<file path="src/rtl/data_mem_access_ctrl.sv">
// -----------------------------------------------------------------------------
// data_mem_access_ctrl
//
// MEM-stage load/store controller sitting directly in front of a byte-addressed
// RAM (data_ram256x8 style: Enable / ReadWrite / Address / DataIn / Size in,
// DataOut back). One pipeline request is accepted at a time over a valid/ready
// handshake. The request is checked for alignment, range and legal size at the
// accept edge. A legal request is then walked through a fixed access sequence:
//
//   IDLE -> SETUP -> ACCESS (ACCESS_CYCLES cycles) -> CAPTURE -> RESP -> IDLE
//
// A rejected request takes a one-cycle ERR response instead:
//
//   IDLE -> ERR -> IDLE
//
// Either path finishes with a one-cycle response pulse. That pulse carries
// zero- or sign-extended load data, or an error flag.
//
// Parameters
//   MEM_BYTES      addressable bytes in the RAM (highest legal address MEM_BYTES-1)
//   ACCESS_CYCLES  cycles MemEnable is held high per access (1..15)
//
// Ports
//   Clk           in   rising-edge clock
//   Reset         in   asynchronous, active-low reset
//   ReqValid      in   request present
//   ReqReady      out  controller idle and able to accept
//   ReqRW         in   0 = load, 1 = store
//   ReqAddr[31:0] in   byte address
//   ReqData[31:0] in   store data, right-justified
//   ReqSize[1:0]  in   00 byte, 01 half, 10 word, 11 illegal
//   ReqSigned     in   loads: 1 = sign-extend, 0 = zero-extend
//   RspValid      out  one-cycle response pulse
//   RspData[31:0] out  extended load data (0 for stores and errors)
//   RspErr        out  request was rejected
//   ErrCount[7:0] out  saturating count of rejected requests
//   MemEnable     out  RAM Enable
//   MemReadWrite  out  RAM ReadWrite
//   MemAddress    out  RAM Address
//   MemDataIn     out  RAM DataIn, masked to the access size
//   MemSize       out  RAM Size
//   MemDataOut    in   RAM DataOut (byte/half right-justified, upper bits ignored)
// -----------------------------------------------------------------------------
module data_mem_access_ctrl #(
  parameter int MEM_BYTES     = 256,
  parameter int ACCESS_CYCLES = 1
) (
  input  logic        Clk,
  input  logic        Reset,
  input  logic        ReqValid,
  output logic        ReqReady,
  input  logic        ReqRW,
  input  logic [31:0] ReqAddr,
  input  logic [31:0] ReqData,
  input  logic [1:0]  ReqSize,
  input  logic        ReqSigned,
  output logic        RspValid,
  output logic [31:0] RspData,
  output logic        RspErr,
  output logic [7:0]  ErrCount,
  output logic        MemEnable,
  output logic        MemReadWrite,
  output logic [31:0] MemAddress,
  output logic [31:0] MemDataIn,
  output logic [1:0]  MemSize,
  input  logic [31:0] MemDataOut
);

  localparam logic [1:0] SZ_BYTE = 2'b00;
  localparam logic [1:0] SZ_HALF = 2'b01;
  localparam logic [1:0] SZ_WORD = 2'b10;
  localparam logic [1:0] SZ_ILL  = 2'b11;

  localparam logic [3:0]  CNT_LOAD  = 4'(ACCESS_CYCLES - 1);
  localparam logic [32:0] MEM_LIMIT = 33'(MEM_BYTES);

  typedef enum logic [2:0] {
    S_IDLE    = 3'd0,
    S_SETUP   = 3'd1,
    S_ACCESS  = 3'd2,
    S_CAPTURE = 3'd3,
    S_RESP    = 3'd4,
    S_ERR     = 3'd5
  } state_t;

  state_t r_state;
  state_t w_state_next;

  // Latched request; also drives the RAM buses, which therefore hold their
  // last values while idle.
  logic        r_mem_rw;
  logic [31:0] r_mem_addr;
  logic [31:0] r_mem_din;
  logic [1:0]  r_mem_size;
  logic        r_signed;

  logic [3:0]  r_cnt;
  logic [31:0] r_load_data;
  logic [7:0]  r_err_cnt;

  logic        w_accept;
  logic        w_req_err;
  logic [2:0]  w_nbytes;
  logic [32:0] w_last_byte;
  logic [31:0] w_store_masked;
  logic [31:0] w_load_ext;

  // ---------------------------------------------------------------------------
  // Request checking (combinational, evaluated on the live request inputs and
  // used only at the accept edge)
  // ---------------------------------------------------------------------------
  assign w_accept = ReqValid && (r_state == S_IDLE);

  always_comb begin
    w_nbytes = 3'd4;
    case (ReqSize)
      SZ_BYTE: w_nbytes = 3'd1;
      SZ_HALF: w_nbytes = 3'd2;
      default: w_nbytes = 3'd4;
    endcase
  end

  // 33-bit sum so an address near 2^32 cannot wrap back into range.
  assign w_last_byte = {1'b0, ReqAddr} + {30'd0, w_nbytes} - 33'd1;

  always_comb begin
    w_req_err = 1'b0;
    if (ReqSize == SZ_ILL)
      w_req_err = 1'b1;
    if ((ReqSize == SZ_HALF) && ReqAddr[0])
      w_req_err = 1'b1;
    if ((ReqSize == SZ_WORD) && (ReqAddr[1:0] != 2'b00))
      w_req_err = 1'b1;
    if (w_last_byte >= MEM_LIMIT)
      w_req_err = 1'b1;
  end

  always_comb begin
    w_store_masked = ReqData;
    case (ReqSize)
      SZ_BYTE: w_store_masked = {24'd0, ReqData[7:0]};
      SZ_HALF: w_store_masked = {16'd0, ReqData[15:0]};
      default: w_store_masked = ReqData;
    endcase
  end

  // Extension of the RAM read data; only the bits of the access size matter.
  always_comb begin
    w_load_ext = MemDataOut;
    case (r_mem_size)
      SZ_BYTE: w_load_ext = {{24{r_signed & MemDataOut[7]}},  MemDataOut[7:0]};
      SZ_HALF: w_load_ext = {{16{r_signed & MemDataOut[15]}}, MemDataOut[15:0]};
      default: w_load_ext = MemDataOut;
    endcase
  end

  // ---------------------------------------------------------------------------
  // FSM: state register
  // ---------------------------------------------------------------------------
  always_ff @(posedge Clk or negedge Reset) begin
    if (!Reset)
      r_state <= S_IDLE;
    else
      r_state <= w_state_next;
  end

  // ---------------------------------------------------------------------------
  // FSM: next-state logic
  // ---------------------------------------------------------------------------
  always_comb begin
    w_state_next = r_state;
    case (r_state)
      S_IDLE: begin
        if (w_accept)
          w_state_next = w_req_err ? S_ERR : S_SETUP;
      end
      S_SETUP:   w_state_next = S_ACCESS;
      S_ACCESS: begin
        if (r_cnt == 4'd0)
          w_state_next = S_CAPTURE;
      end
      S_CAPTURE: w_state_next = S_RESP;
      S_RESP:    w_state_next = S_IDLE;
      S_ERR:     w_state_next = S_IDLE;
      default:   w_state_next = S_IDLE;
    endcase
  end

  // ---------------------------------------------------------------------------
  // FSM: outputs. Decoded straight from the state, so an asynchronous reset
  // drops MemEnable and RspValid immediately.
  // ---------------------------------------------------------------------------
  always_comb begin
    ReqReady  = 1'b0;
    MemEnable = 1'b0;
    RspValid  = 1'b0;
    RspErr    = 1'b0;
    RspData   = 32'd0;
    case (r_state)
      S_IDLE:   ReqReady  = 1'b1;
      S_ACCESS: MemEnable = 1'b1;
      S_RESP: begin
        RspValid = 1'b1;
        RspData  = r_load_data;
      end
      S_ERR: begin
        RspValid = 1'b1;
        RspErr   = 1'b1;
      end
      default: ;
    endcase
  end

  // ---------------------------------------------------------------------------
  // Datapath registers
  // ---------------------------------------------------------------------------
  always_ff @(posedge Clk or negedge Reset) begin
    if (!Reset) begin
      r_mem_rw    <= 1'b0;
      r_mem_addr  <= 32'd0;
      r_mem_din   <= 32'd0;
      r_mem_size  <= 2'b00;
      r_signed    <= 1'b0;
      r_cnt       <= 4'd0;
      r_load_data <= 32'd0;
      r_err_cnt   <= 8'd0;
    end else begin
      // A rejected request never reaches the RAM, so the buses keep their
      // previous contents.
      if (w_accept && !w_req_err) begin
        r_mem_rw   <= ReqRW;
        r_mem_addr <= ReqAddr;
        r_mem_din  <= w_store_masked;
        r_mem_size <= ReqSize;
        r_signed   <= ReqSigned;
      end

      // Loaded one cycle before ACCESS so it counts the ACCESS cycles exactly.
      if (r_state == S_SETUP)
        r_cnt <= CNT_LOAD;
      else if ((r_state == S_ACCESS) && (r_cnt != 4'd0))
        r_cnt <= r_cnt - 4'd1;

      if (r_state == S_CAPTURE)
        r_load_data <= r_mem_rw ? 32'd0 : w_load_ext;

      if ((r_state == S_ERR) && (r_err_cnt != 8'hFF))
        r_err_cnt <= r_err_cnt + 8'd1;
    end
  end

  assign MemReadWrite = r_mem_rw;
  assign MemAddress   = r_mem_addr;
  assign MemDataIn    = r_mem_din;
  assign MemSize      = r_mem_size;
  assign ErrCount     = r_err_cnt;

endmodule

</file>
<file path="config.mk">
export PLATFORM = ihp-sg13g2
export DESIGN_NAME = data_mem_access_ctrl
export DESIGN_NICKNAME = d
export VERILOG_FILES = /design/src/rtl/data_mem_access_ctrl.sv
export SDC_FILE = /design/constraint.sdc
export NUM_CORES = 1
export LEC_CHECK = 0
export BUFFER_PORTS_ARGS = -buffer_cell sg13g2_buf_2
export CORE_ASPECT_RATIO = 0.9
export CORE_UTILIZATION = 30
export DETAILED_ROUTE_END_ITERATION = 10
export GPL_TIMING_DRIVEN = 0
export PLACE_DENSITY = 0.51
export RECOVER_POWER = 50
export SETUP_SLACK_MARGIN = 0.3
export SYNTH_ARGS = -nofsm -noshare
export SYNTH_HDL_FRONTEND = slang
export SYNTH_SLANG_ARGS = --single-unit
export TNS_END_PERCENT = 100
</file>
<file path="constraint.sdc">
create_clock -name Clk -period 2.2 [get_ports Clk]
set_input_delay 0.11 -clock Clk [delete_from_list [all_inputs] [get_ports Clk]]
set_output_delay 0.11 -clock Clk [all_outputs]
set_load 0.05 [all_outputs]
</file>
* Word-level counts from Yosys, hierarchy flattened
Cells that the tools add are included.
Storage, ports and cells: bits in registers 115, input port bits 103, output and inout bits 111, word-level logic and storage cells 63
Operators by class: add/subtract/negate cells 4, $lt $le $gt $ge 1, eq/ne operators 12, muxes and demuxes 19, bitwise operators 2, reduce and logical (&&, ||, !) cells 16
Operators by type and width (number):
- one-hot mux 32 bit (2 select lines) | 2
- two-way mux 32 bit | 2
- adder 32 x 3 -> 33 bit | 1
- >= comparator 33 x 9 -> 1 bit, second input constant | 1
- subtractor 33 x 1 -> 33 bit, second input constant | 1
- one-hot mux 3 bit (4 select lines) | 1
- two-way mux 3 bit | 3
- adder 8 x 1 -> 8 bit, second input constant | 1
- two-way mux 1 bit | 8
- two-way mux 4 bit | 2
- inequality test 8 bit, second input constant | 1
- == test 3 x 2 -> 1 bit, second input constant | 2
- == test 3 bit, second input constant | 2
- logical AND 1 bit | 6
- one-hot mux 3 bit (2 select lines) | 1
- == test 2 x 1 -> 1 bit, second input constant | 2
- == test 2 bit, second input constant | 2
- logical NOT 2 bit | 2
- logical NOT 4 bit | 1
- inequality test 2 bit, second input constant | 2
- nonzero test 2 bit | 2
- nonzero test 4 bit | 1
- subtractor 4 x 1 -> 4 bit, second input constant | 1
- == test 3 x 1 -> 1 bit, second input constant | 1
- other kinds (5) | 6

* Logic depth before layout (Yosys ltp)
Gate-level depths: netlist of run 1.
depth in word-level cells 9, gate-level depth with buffers 13

* Worst setup path after synthesis of run 1
Ideal clock, no wire load.
path type input port to flip-flop, start point input ReqAddr[12], end point register r_mem_din[0], in the netlist MemDataIn[0], setup time 0.123 ns, data arrival time 1.591 ns, required time 2.077 ns, setup slack 0.485 ns, stages on the path 11, path buffers 3, path through buf_16 > nor4_2 > a221oi_1 > or4_1 > a221oi_1 > and4_1 > nand4_1 > nor4_2 > buf_8 > buf_16 > mux2_1
Between the ends: word-level cells in the longest chain between the ends 6
RTL lines:
- start, declared | RTL line 53 | input logic [31:0] ReqAddr,
- adder 32 x 3 -> 33 bit | RTL line 124 | assign w_last_byte = {1'b0, ReqAddr} + {30'd0, w_nbytes} - 33'd1;
- subtractor 33 x 1 -> 33 bit | RTL line 124
- >= comparator 33 x 9 -> 1 bit | RTL line 134 | if (w_last_byte >= MEM_LIMIT)
- two-way mux 1 bit | RTL line 134
- logical NOT 1 bit | RTL line 230 | if (w_accept && !w_req_err) begin
- logical AND 1 bit | RTL line 230
- end signal, assigned | RTL line 233 | r_mem_din <= w_store_masked;
- end, declared | RTL line 93 | logic [31:0] r_mem_din;
Every way passes these cells. A chain may end at the register's enable or synchronous reset.

* Worst setup path in the final report of run 1
start point input ReqAddr[10], end point register r_mem_addr[25], in the netlist MemAddress[25]
Between the ends: word-level cells in the longest chain between the ends 6
RTL lines:
- adder 32 x 3 -> 33 bit | RTL line 124
- subtractor 33 x 1 -> 33 bit | RTL line 124
- >= comparator 33 x 9 -> 1 bit | RTL line 134
- two-way mux 1 bit | RTL line 134
- logical NOT 1 bit | RTL line 230
- logical AND 1 bit | RTL line 230
- end signal, assigned | RTL line 232 | r_mem_addr <= ReqAddr;
- end, declared | RTL line 92 | logic [31:0] r_mem_addr;
Every way passes these cells.

==> results of run 1 <==
## registers in the layout, indices dropped and copies added, names as in the netlist
register      cells
MemAddress       32
MemDataIn        32
r_load_data      32
ErrCount          8
r_cnt             4
r_state           3
MemSize           2
MemReadWrite      1
r_signed          1
## power by group through the flow
stage               clock [uW]  sequential, uW  combinational [uW]
finish                    3040            3230                1060
global placement             0            3250                 914
CTS                       3070            3230                1050
detailed placement           0            3250                 965
global route              3200            3240                1160
floorplan                    0            3280                 544
## worst max-delay path by stage
stage          slack, ps         from             end  depth (start not counted)
6_report             400  ReqAddr[10]  MemAddress[25]                         17
5_1_grt              280  ReqAddr[10]   MemAddress[7]                         15
4_1_cts              310   r_state[1]      RspData[9]                          9
3_5_place_dp        -500  ReqAddr[26]  MemAddress[29]                         16
3_3_place_gp         130  ReqAddr[23]   MemDataIn[30]                         12
2_1_floorplan        490  ReqAddr[12]    MemDataIn[0]                         11
## per-stage QoR
step / setup WS [ps] / setup TNS (ps) / cells / utilization (%) / cell area (um^2)
2_1_floorplan: 485 / 0 / 682 / - / 11600
3_3_place_gp: 134 / 0 / 880 / 35.7 / 13400
3_5_place_dp: -502 / -17830 / 943 / 36.9 / 13800
4_1_cts: 314 / 0 / 1077 / 44.3 / 16600
5_1_grt: 280 / 0 / 1089 / 44.6 / 16700
6_report: 396 / 0 / 1089 / 44.6 / 16700
## kinds of logic after synthesis
| family | count (synthesis) |
|---|---|
| AOI/OAI and AO/OA | 135 |
| muxes | 47 |
| xor gates and xnor gates | 11 |
| DFF | 115 |
| and+or+nand+nor | 292 |
| buffers and inverters | 82 |
## final cells by class
| class | instances | area [um^2] |
|---|---|---|
| Sequential cell | 115 | 5630 |
| Clock inverter | 13 | 70.8 |
| Clock buffer | 49 | 1500 |
| Timing Repair Buffer | 345 | 3500 |
| Buffer | 61 | 800 |
| Multi-Input combinational cell | 485 | 5100 |
| Inverter | 21 | 114 |
| Fill cell | 2282 | 20800 |
## Yosys cell counts (3+ instances only)
cell type / instances
o21ai_1: 53
xnor2_1: 8
nor4_1: 10
nand3b_1: 5
buf_1: 28
buf_8: 5
a22oi_1: 11
and3_1: 6
or2_1: 6
and2_1: 61
or4_1: 3
nand3_1: 24
and4_1: 5
dfrbpq_1: 115
nand2_1: 47
a21o_1: 15
buf_16: 6
a21oi_1: 47
mux2_1: 47
nor2b_1: 41
nor2_1: 29
inv_1: 21
nor3_1: 18
nor4_2: 3
nand2b_1: 15
nand4_1: 17
buf_2: 21
xor2_1: 3
a221oi_1: 9
## critical path, cell delays in order
cell,delay [ps]
buf_2,70
buf_2,90
buf_2,120
nand3_1,170
a221oi_1,170
o21ai_1,80
a221oi_1,140
and4_1,200
nand4_1,110
buf_2,110
nor4_2,120
buf_8,150
buf_16,80
buf_8,90
buf_8,80
buf_4,110
nor2b_1,40
## layer usage
metal	GRT usage [%]	vias to the layer above
Metal5	0	-
Metal4	0	0
Metal3	13.7	105
Metal2	18.5	2897
Metal1	-	3258
## what timing repair did
item | in CTS | in global routing
setup buffers | 5 | 10
pin swaps | 5 | 11
hold buffers | 67 | 2
gates resized for setup | 19 | 21
setup endpoints to repair | 78 | 72
endpoints found under the hold margin | 67 | 2
==> flow_summary.toml, run 1 <==
[run_status]
outcome = "finished with violations"
violated_checks = "fanout limit"

[cells_and_area]
final_common_cell = "buf_2"
highest_count_cells_in_the_layout_ignoring_fill_and_taps = "buf_2, buf_1, dfrbpq_1"
antenna_cells_inserted = 0
flow.area_growth_from_synthesis_pct = 44.3
nNetsFinal = 1181
drive_gt1_share_pct = 23.9

[worst_hold_path]
worst_hold_path.num_cells = 3
hold_path_end = "MemDataIn[22]"
holdCritStartpoint = "ReqData[22]"
hold_path_class = "primary input to flip-flop"

[job]
timing.max_cap.violations = 0

[grt]
grt_start_max_net_pins = 17
grt_use_total_pct = 7.96
first_global_vias = 6733
grt-ovfl-total = 0
grt_antenna_before_repair = 0
grt_first_pass_wirelength_mm = 48.6

[clock_tree]
cts.htree.levels = 5
clockBufferDepth = 3
clkLatencyLatePin_ps = 370
worst_path_clk_slew_ps = 20
numClockSinks = 115
numCtsBuffers = 49
tritoncts = "done"
clockRootBuffer = "buf_8"

[setup_path]
critical_path_arrival_ps = 2050
cp_max_fo = 8
reg2regPathDepth = 11
worst-setup-path-type = "primary input to flip-flop"
critPathRequiredTime_ps = 2450
worst_setup_end_kind = "flip-flop"
rr_endpoint = "MemAddress[25]"
worst_setup_path_start_kind = "primary input"
r2r_start = "r_state[1]"
r2r_slack_ps = 650

[power_and_ir_drop]
seq_power_share_pct = 44.0
p_leak_uw = 1.43
p_total_uw = 7330
largest_voltage_drop_on_the_vdd_net_mv = 9.05
clock_power_share_pct = 41.5
p_per_area_nw_per_um2 = 438
internal-power_uw = 5710
p_switching_uw = 1620
power.switching_fraction_pct = 22.1
power.combinational.fraction_pct = 14.5

[sta]
post-route-period-util_pct = 82.0
min_period_ps = 1800
grt_setup_unrepaired = "no"
whs_ps = 18.2
final_hold_fails = 0
pins_over_their_fanout_limit = 1
timing.fmax_mhz = 554
finalSetupViolations = 0
tightestPinTransition_ps = 448
finClkSkew_ps = 16.6
worst_slew_margin_rel_pct = 82.1
maxSlewViolCount = 0

[synthesis]
post_synth_num_cell_types = 32
syn_area_per_cell_um2 = 17.0
yosys_register_bits = 115
synth_top_area_cell = "dfrbpq_1"
netlist_instances = 682
ys_dominant_reg_cell = "dfrbpq_1"
synthMuxAreaShare_pct = 7.36
post-synth-top-area-fraction_pct = 48.6
yosys_warnings = 1
synth-simple-area-share_pct = 23.2
dominant_combinational_cell_family_by_area_after_synthesis = "simple AND/OR/NAND/NOR gates"
synth_top_cells_by_area = "dfrbpq_1, mux2_1, and2_1"
synth-xor-area-share_pct = 1.38
synth_compound_area_share_pct = 11.6
synth_area_um2 = 11600
mappedNetlistNets = 785
yosysSeqAreaShare_pct = 48.6

[route]
maxUsedRoutingLayer = "Metal4"
routedWlPerCell_um = 29.8
final_antenna_net_count = 0
detail_route.first_pass.iterations = 4
wirelength_metal2_mm = 16.3
wl_metal3_mm = 15.6
post_drt_via_cell_ratio = 5.75
drt-initial-drc-count = 305
wirelength_mm = 32.5
wl_metal4_um = 658
route.vias.total = 6260
drc = 0

[floorplanning]
tap_cells = 0
die_y_um = 222
floorplan.initialDensity_pct = 30.9
floorplan.io_pins = 214
core-area_um2 = 37500
die_area_um2 = 53700
die-width_um = 242
placement_rows = 48

[placement]
place.detailed.hpwl_mm = 24.7
gp_routability_congestion = 0.573
buffer_ports.inserted = 198
No activity file was read; power rests on OpenSTA's default activity.
==> run 2: changes to the inputs <==
- ABC_AREA: unset -> 1
- PLACE_DENSITY: 0.51 -> 0.5
- clock period: 2.2 -> 1.75 ns (I/O delays scaled with it)
==> flow_summary.toml, run 2 <==
[clock_tree]
clockRootBuffer = "buf_8"
numCtsBuffers = 49
worst_path_clk_slew_ps = 20
cts.htree.levels = 5
tritoncts = "done"
clkLatencyLatePin_ps = 370
clockBufferDepth = 3
numClockSinks = 115

[grt]
grt_use_total_pct = 7.73
grt_first_pass_wirelength_mm = 50.0
grt-ovfl-total = 0
grt_antenna_before_repair = 0
grt_start_max_net_pins = 17
first_global_vias = 7353

[synthesis]
mappedNetlistNets = 979
ys_dominant_reg_cell = "dfrbpq_1"
yosysSeqAreaShare_pct = 45.3
post_synth_num_cell_types = 28
yosys_register_bits = 115
yosys_warnings = 1
synth_commonest_cells = "nand2_1, inv_1, dfrbpq_1"
netlist_instances = 876
synth_most_common_cell = "nand2_1"
synth_top_cells_by_area = "dfrbpq_1, nand2_2, nand2_1"
syn_area_per_cell_um2 = 14.2
synth_area_um2 = 12400
synth_top_area_cell = "dfrbpq_1"
post-synth-top-area-fraction_pct = 45.3

[cells_and_area]
antenna_cells_inserted = 0
layoutNonFillerInstCount = 1304
fin_area_um2 = 18500
highest_count_cells_in_the_layout_ignoring_fill_and_taps = "buf_2, inv_1, nand2_1"
flow.area_growth_from_synthesis_pct = 49.2
nNetsFinal = 1396
drive_gt1_share_pct = 33.0
final_common_cell = "buf_2"

[setup_path]
cp.buffers_inverters = 8
worst-setup-path-type = "primary input to flip-flop"
critPathRequiredTime_ps = 2010
critPathLaunch = "ReqSize[1]"
cell_type_with_the_highest_occurrence_count_on_the_critical_path = "nand2_2"
worst_setup_end_kind = "flip-flop"
cp_max_fo = 8
cp_slowest_cell = "nand4_1"
worst_setup_path_start_kind = "primary input"
critical_path_arrival_ps = 2310
r2r_start = "r_state[2]"
critPathTopFamily = "simple AND/OR/NAND/NOR gates"
largest_stage_delay_on_the_critical_path_ps = 160

[route]
wirelength_mm = 33.3
maxUsedRoutingLayer = "Metal5"
drt-initial-drc-count = 267
route.vias.total = 6785
final_antenna_net_count = 0
wl_metal4_um = 356
wl_metal3_mm = 15.9
detail_route.first_pass.iterations = 4
post_drt_via_cell_ratio = 5.20
wirelength_metal2_mm = 17.1
routedWlPerCell_um = 25.6
drc = 0

[sta]
final_hold_fails = 0
min_period_ps = 2060
finClkSkew_ps = 22.6
post-route-period-util_pct = 118
post-route-worst-setup-slack_ps = -307
tightestPinTransition_ps = 283
worst_slew_margin_rel_pct = 88.7
grt_setup_unrepaired = "yes"
timing.fmax_mhz = 486
finalSetupViolations = 69
maxSlewViolCount = 0
pins_over_their_fanout_limit = 1
setup_tns_ps = -15610

[placement]
placed_cell_area_um2 = 14800
place.detailed.hpwl_mm = 25.9
gp_routability_congestion = 0.519
buffer_ports.inserted = 211
placed_cells_incl_taps = 1145

[floorplanning]
die_y_um = 228
die_area_um2 = 56900
die-width_um = 250
floorplan.initialDensity_pct = 30.7
floorplan.io_pins = 214
tap_cells = 0
core-area_um2 = 40500
placement_rows = 50

[job]
timing.max_cap.violations = 0

[power_and_ir_drop]
largest_voltage_drop_on_the_vdd_net_mv = 19.7
p_per_area_nw_per_um2 = 534
p_leak_uw = 1.51

[run_status]
outcome = "finished with violations"
violated_checks = "fanout limit, setup timing"

[worst_hold_path]
hold_path_class = "primary input to flip-flop"
holdCritStartpoint = "MemDataOut[10]"
run 2: area by class of cell:
| cell class | count | area [um^2] |
|---|---|---|
| Buffer | 40 | 621 |
| Clock buffer | 49 | 1500 |
| Sequential cell | 115 | 5640 |
| Timing Repair Buffer | 366 | 4360 |
| Multi-Input combinational cell | 591 | 5620 |
| Inverter | 130 | 731 |
| Clock inverter | 13 | 70.8 |
| Fill cell | 2488 | 21900 |
run 2: final timing paths:
| kind | to | slack [ps] | cells after the start |
|---|---|---|---|
| min in group asynchronous | MemAddress[4] | 240 | 2 |
| min reg2reg | MemAddress[23] | 270 | 1 |
| max reg2reg | MemDataIn[3] | 110 | 14 |
| max | MemDataIn[3] | -310 | 29 |
| max in group asynchronous | MemAddress[10] | 880 | 5 |
| min | r_load_data[10] | 10 | 5 |
run 2: kinds of logic after synthesis:
kind of cell / count (synthesis) / share of synthesized area (%)
compound gates: 98 / 7.23
simple gates: 455 / 32.7
buf+inv: 170 / 10.3
xor+xnor: 38 / 4.44
flops: 115 / 45.3
run 2: worst min-delay path: stages:
cell and delay [ps]:
buf_2 60, inv_1 30, o21ai_1 60, nand2_1 40
o21ai_1 40
run 2: power by group:
group,internal (uW),switching (uW)
Combinational,717,1140
Clock,2730,1120
Sequential,4110,81.4
Total,7560,2340
run 2: timing repair:
item,CTS,global route
pin swaps,12,18
setup endpoints to repair,120,116
gates resized for setup,76,50
hold buffers,71,1
gates cloned,0,0
endpoints found under the hold margin,72,1
setup buffers,12,13
run 2: per-layer routing:
metal   vias up  GRT usage [%]
Metal2     3041           17.9
Metal3       58           13.4
Metal1     3684              -
Metal4        2              0
Metal5        -              0
run 2: stage by stage:
step | setup slack [ps] | hold slack, ps | utilization (%) | power (uW)
final | -307 | 13.3 | 45.8 | 9900
after CTS | -256 | 2.79 | 44.9 | 9870
after global routing | -445 | 28.7 | 45.8 | 10300
after floorplan | -88.4 | 185 | - | 5250
after global placement | -495 | 263 | 35.6 | 5770
after detailed placement | -1580 | 259 | 36.6 | 5830
==> run 3: changes to the inputs <==
- CTS_CLUSTER_SIZE: unset -> 4
- PLACE_DENSITY: 0.5 -> unset
==> flow_summary.toml, run 3 (synthesized netlist as in run 2, its figures left out) <==
[run_status]
outcome = "finished with violations"
violated_checks = "fanout limit, setup timing"

[clock_tree]
tritoncts = "done"
clkLatencyLatePin_ps = 370
cts.htree.levels = 5
worst_path_clk_slew_ps = 20
numClockSinks = 115
clockBufferDepth = 3
numCtsBuffers = 49
clockRootBuffer = "buf_8"

[setup_path]
worst-setup-path-type = "primary input to flip-flop"
cp_slowest_cell = "nand4_1"
cell_type_with_the_highest_occurrence_count_on_the_critical_path = "nand2_2"
cp_max_fo = 8
critical_path_arrival_ps = 2270
worst_setup_end_kind = "flip-flop"
critPathRequiredTime_ps = 2010
largest_stage_delay_on_the_critical_path_ps = 140
worst_setup_path_start_kind = "primary input"

[floorplanning]
die-width_um = 250
tap_cells = 0
die_y_um = 228
floorplan.io_pins = 214
core-area_um2 = 40500
placement_rows = 50
floorplan.initialDensity_pct = 30.7
die_area_um2 = 56900

[cells_and_area]
nNetsFinal = 1410
final_common_cell = "buf_2"
layoutNonFillerInstCount = 1318
antenna_cells_inserted = 0
highest_count_cells_in_the_layout_ignoring_fill_and_taps = "buf_2, inv_1, nand2_1"
postLayoutCoreUtil_pct = 48.0
flow.area_growth_from_synthesis_pct = 56.4
drive_gt1_share_pct = 37.7

[job]
timing.max_cap.violations = 0

[route]
drt-initial-drc-count = 258
route.vias.total = 7033
final_antenna_net_count = 0
wirelength_mm = 36.3
drc = 0
detail_route.first_pass.iterations = 4
routedWlPerCell_um = 27.5
post_drt_via_cell_ratio = 5.34

[sta]
grt_setup_unrepaired = "yes"
tightestPinTransition_ps = 257
timing.fmax_mhz = 498
maxSlewViolCount = 0
worst_slew_margin_rel_pct = 89.8
min_period_ps = 2010
finalSetupViolations = 68
finClkSkew_ps = 26.9
post-route-worst-setup-slack_ps = -256
post-route-period-util_pct = 115
final_hold_fails = 0
pins_over_their_fanout_limit = 1

[power_and_ir_drop]
largest_voltage_drop_on_the_vdd_net_mv = 10.3
p_total_uw = 10300
p_per_area_nw_per_um2 = 532
p_leak_uw = 1.51

[grt]
grt-ovfl-total = 0
first_global_vias = 7298
grt_use_total_pct = 7.88
grt_first_pass_wirelength_mm = 51.6
grt_antenna_before_repair = 0
grt_start_max_net_pins = 17

[placement]
place.detailed.hpwl_mm = 25.7
gp_routability_congestion = 0.543
detailedPlace.worstSlack_ps = -1620
buffer_ports.inserted = 211
placed_cells_incl_taps = 1144

[worst_hold_path]
hold_path_class = "primary input to flip-flop"
-- run 3: worst max-delay path, delay by kind of cell --
family / cells / cell delay, ps
xor+xnor: 1 / 90
simple gates: 20 / 1380
buf+inv: 9 / 700
-- run 3: cell type report --
cell class                      instances  area, um^2
Sequential cell                       115        5640
Inverter                              130         746
Buffer                                 40         684
Clock inverter                         13        70.8
Timing Repair Buffer                  380        5060
Multi-Input combinational cell        591        5730
Clock buffer                           49        1500
Fill cell                            2319       21000
-- run 3: metrics by stage --
step                      TNS [ps]  hold slack [ps]  cell area, um^2
after floorplan              -4900              185            12500
after global placement      -33060              263            14400
after detailed placement   -101590              264            14800
after CTS                   -12710            0.571            18300
after global routing        -25740             25.7            19400
final                       -13860             15.4            19400
-- run 3: final timing paths --
kind | start | endpoint | slack [ps] | cells past startpoint
max | ReqAddr[1] | MemDataIn[15] | -260 | 30
min | MemDataOut[13] | r_load_data[13] | 20 | 5
max reg2reg | r_state[2] | MemDataIn[30] | 30 | 10
min reg2reg | MemAddress[14] | MemAddress[14] | 270 | 1
max in group asynchronous | Reset | MemAddress[22] | 730 | 6
min in group asynchronous | Reset | r_signed | 280 | 3
-- run 3: routing by layer --
layer | wire (um) | GRT usage, % | part of all wire (%) | vias to the layer above
Metal1 | - | - | - | 3719
Metal4 | 1020 | 0 | 2.8 | 3
Metal3 | 15900 | 13.3 | 44 | 150
Metal5 | 18 | 0 | 0.050 | -
Metal2 | 19300 | 18.7 | 53 | 3161
-- run 3: what timing repair did --
action                                 in CTS  in global routing
hold buffers                               70                  2
setup buffers                              23                 17
pin swaps                                  13                 38
resized for setup                          89                132
endpoints found under the hold margin      71                  3
setup endpoints to repair                 124                123
-- run 3: where the power goes --
part | internal (uW) | switching, uW
clock network | 2730 | 1120
registers | 4110 | 96.4
logic | 980 | 1300
total | 7820 | 2520
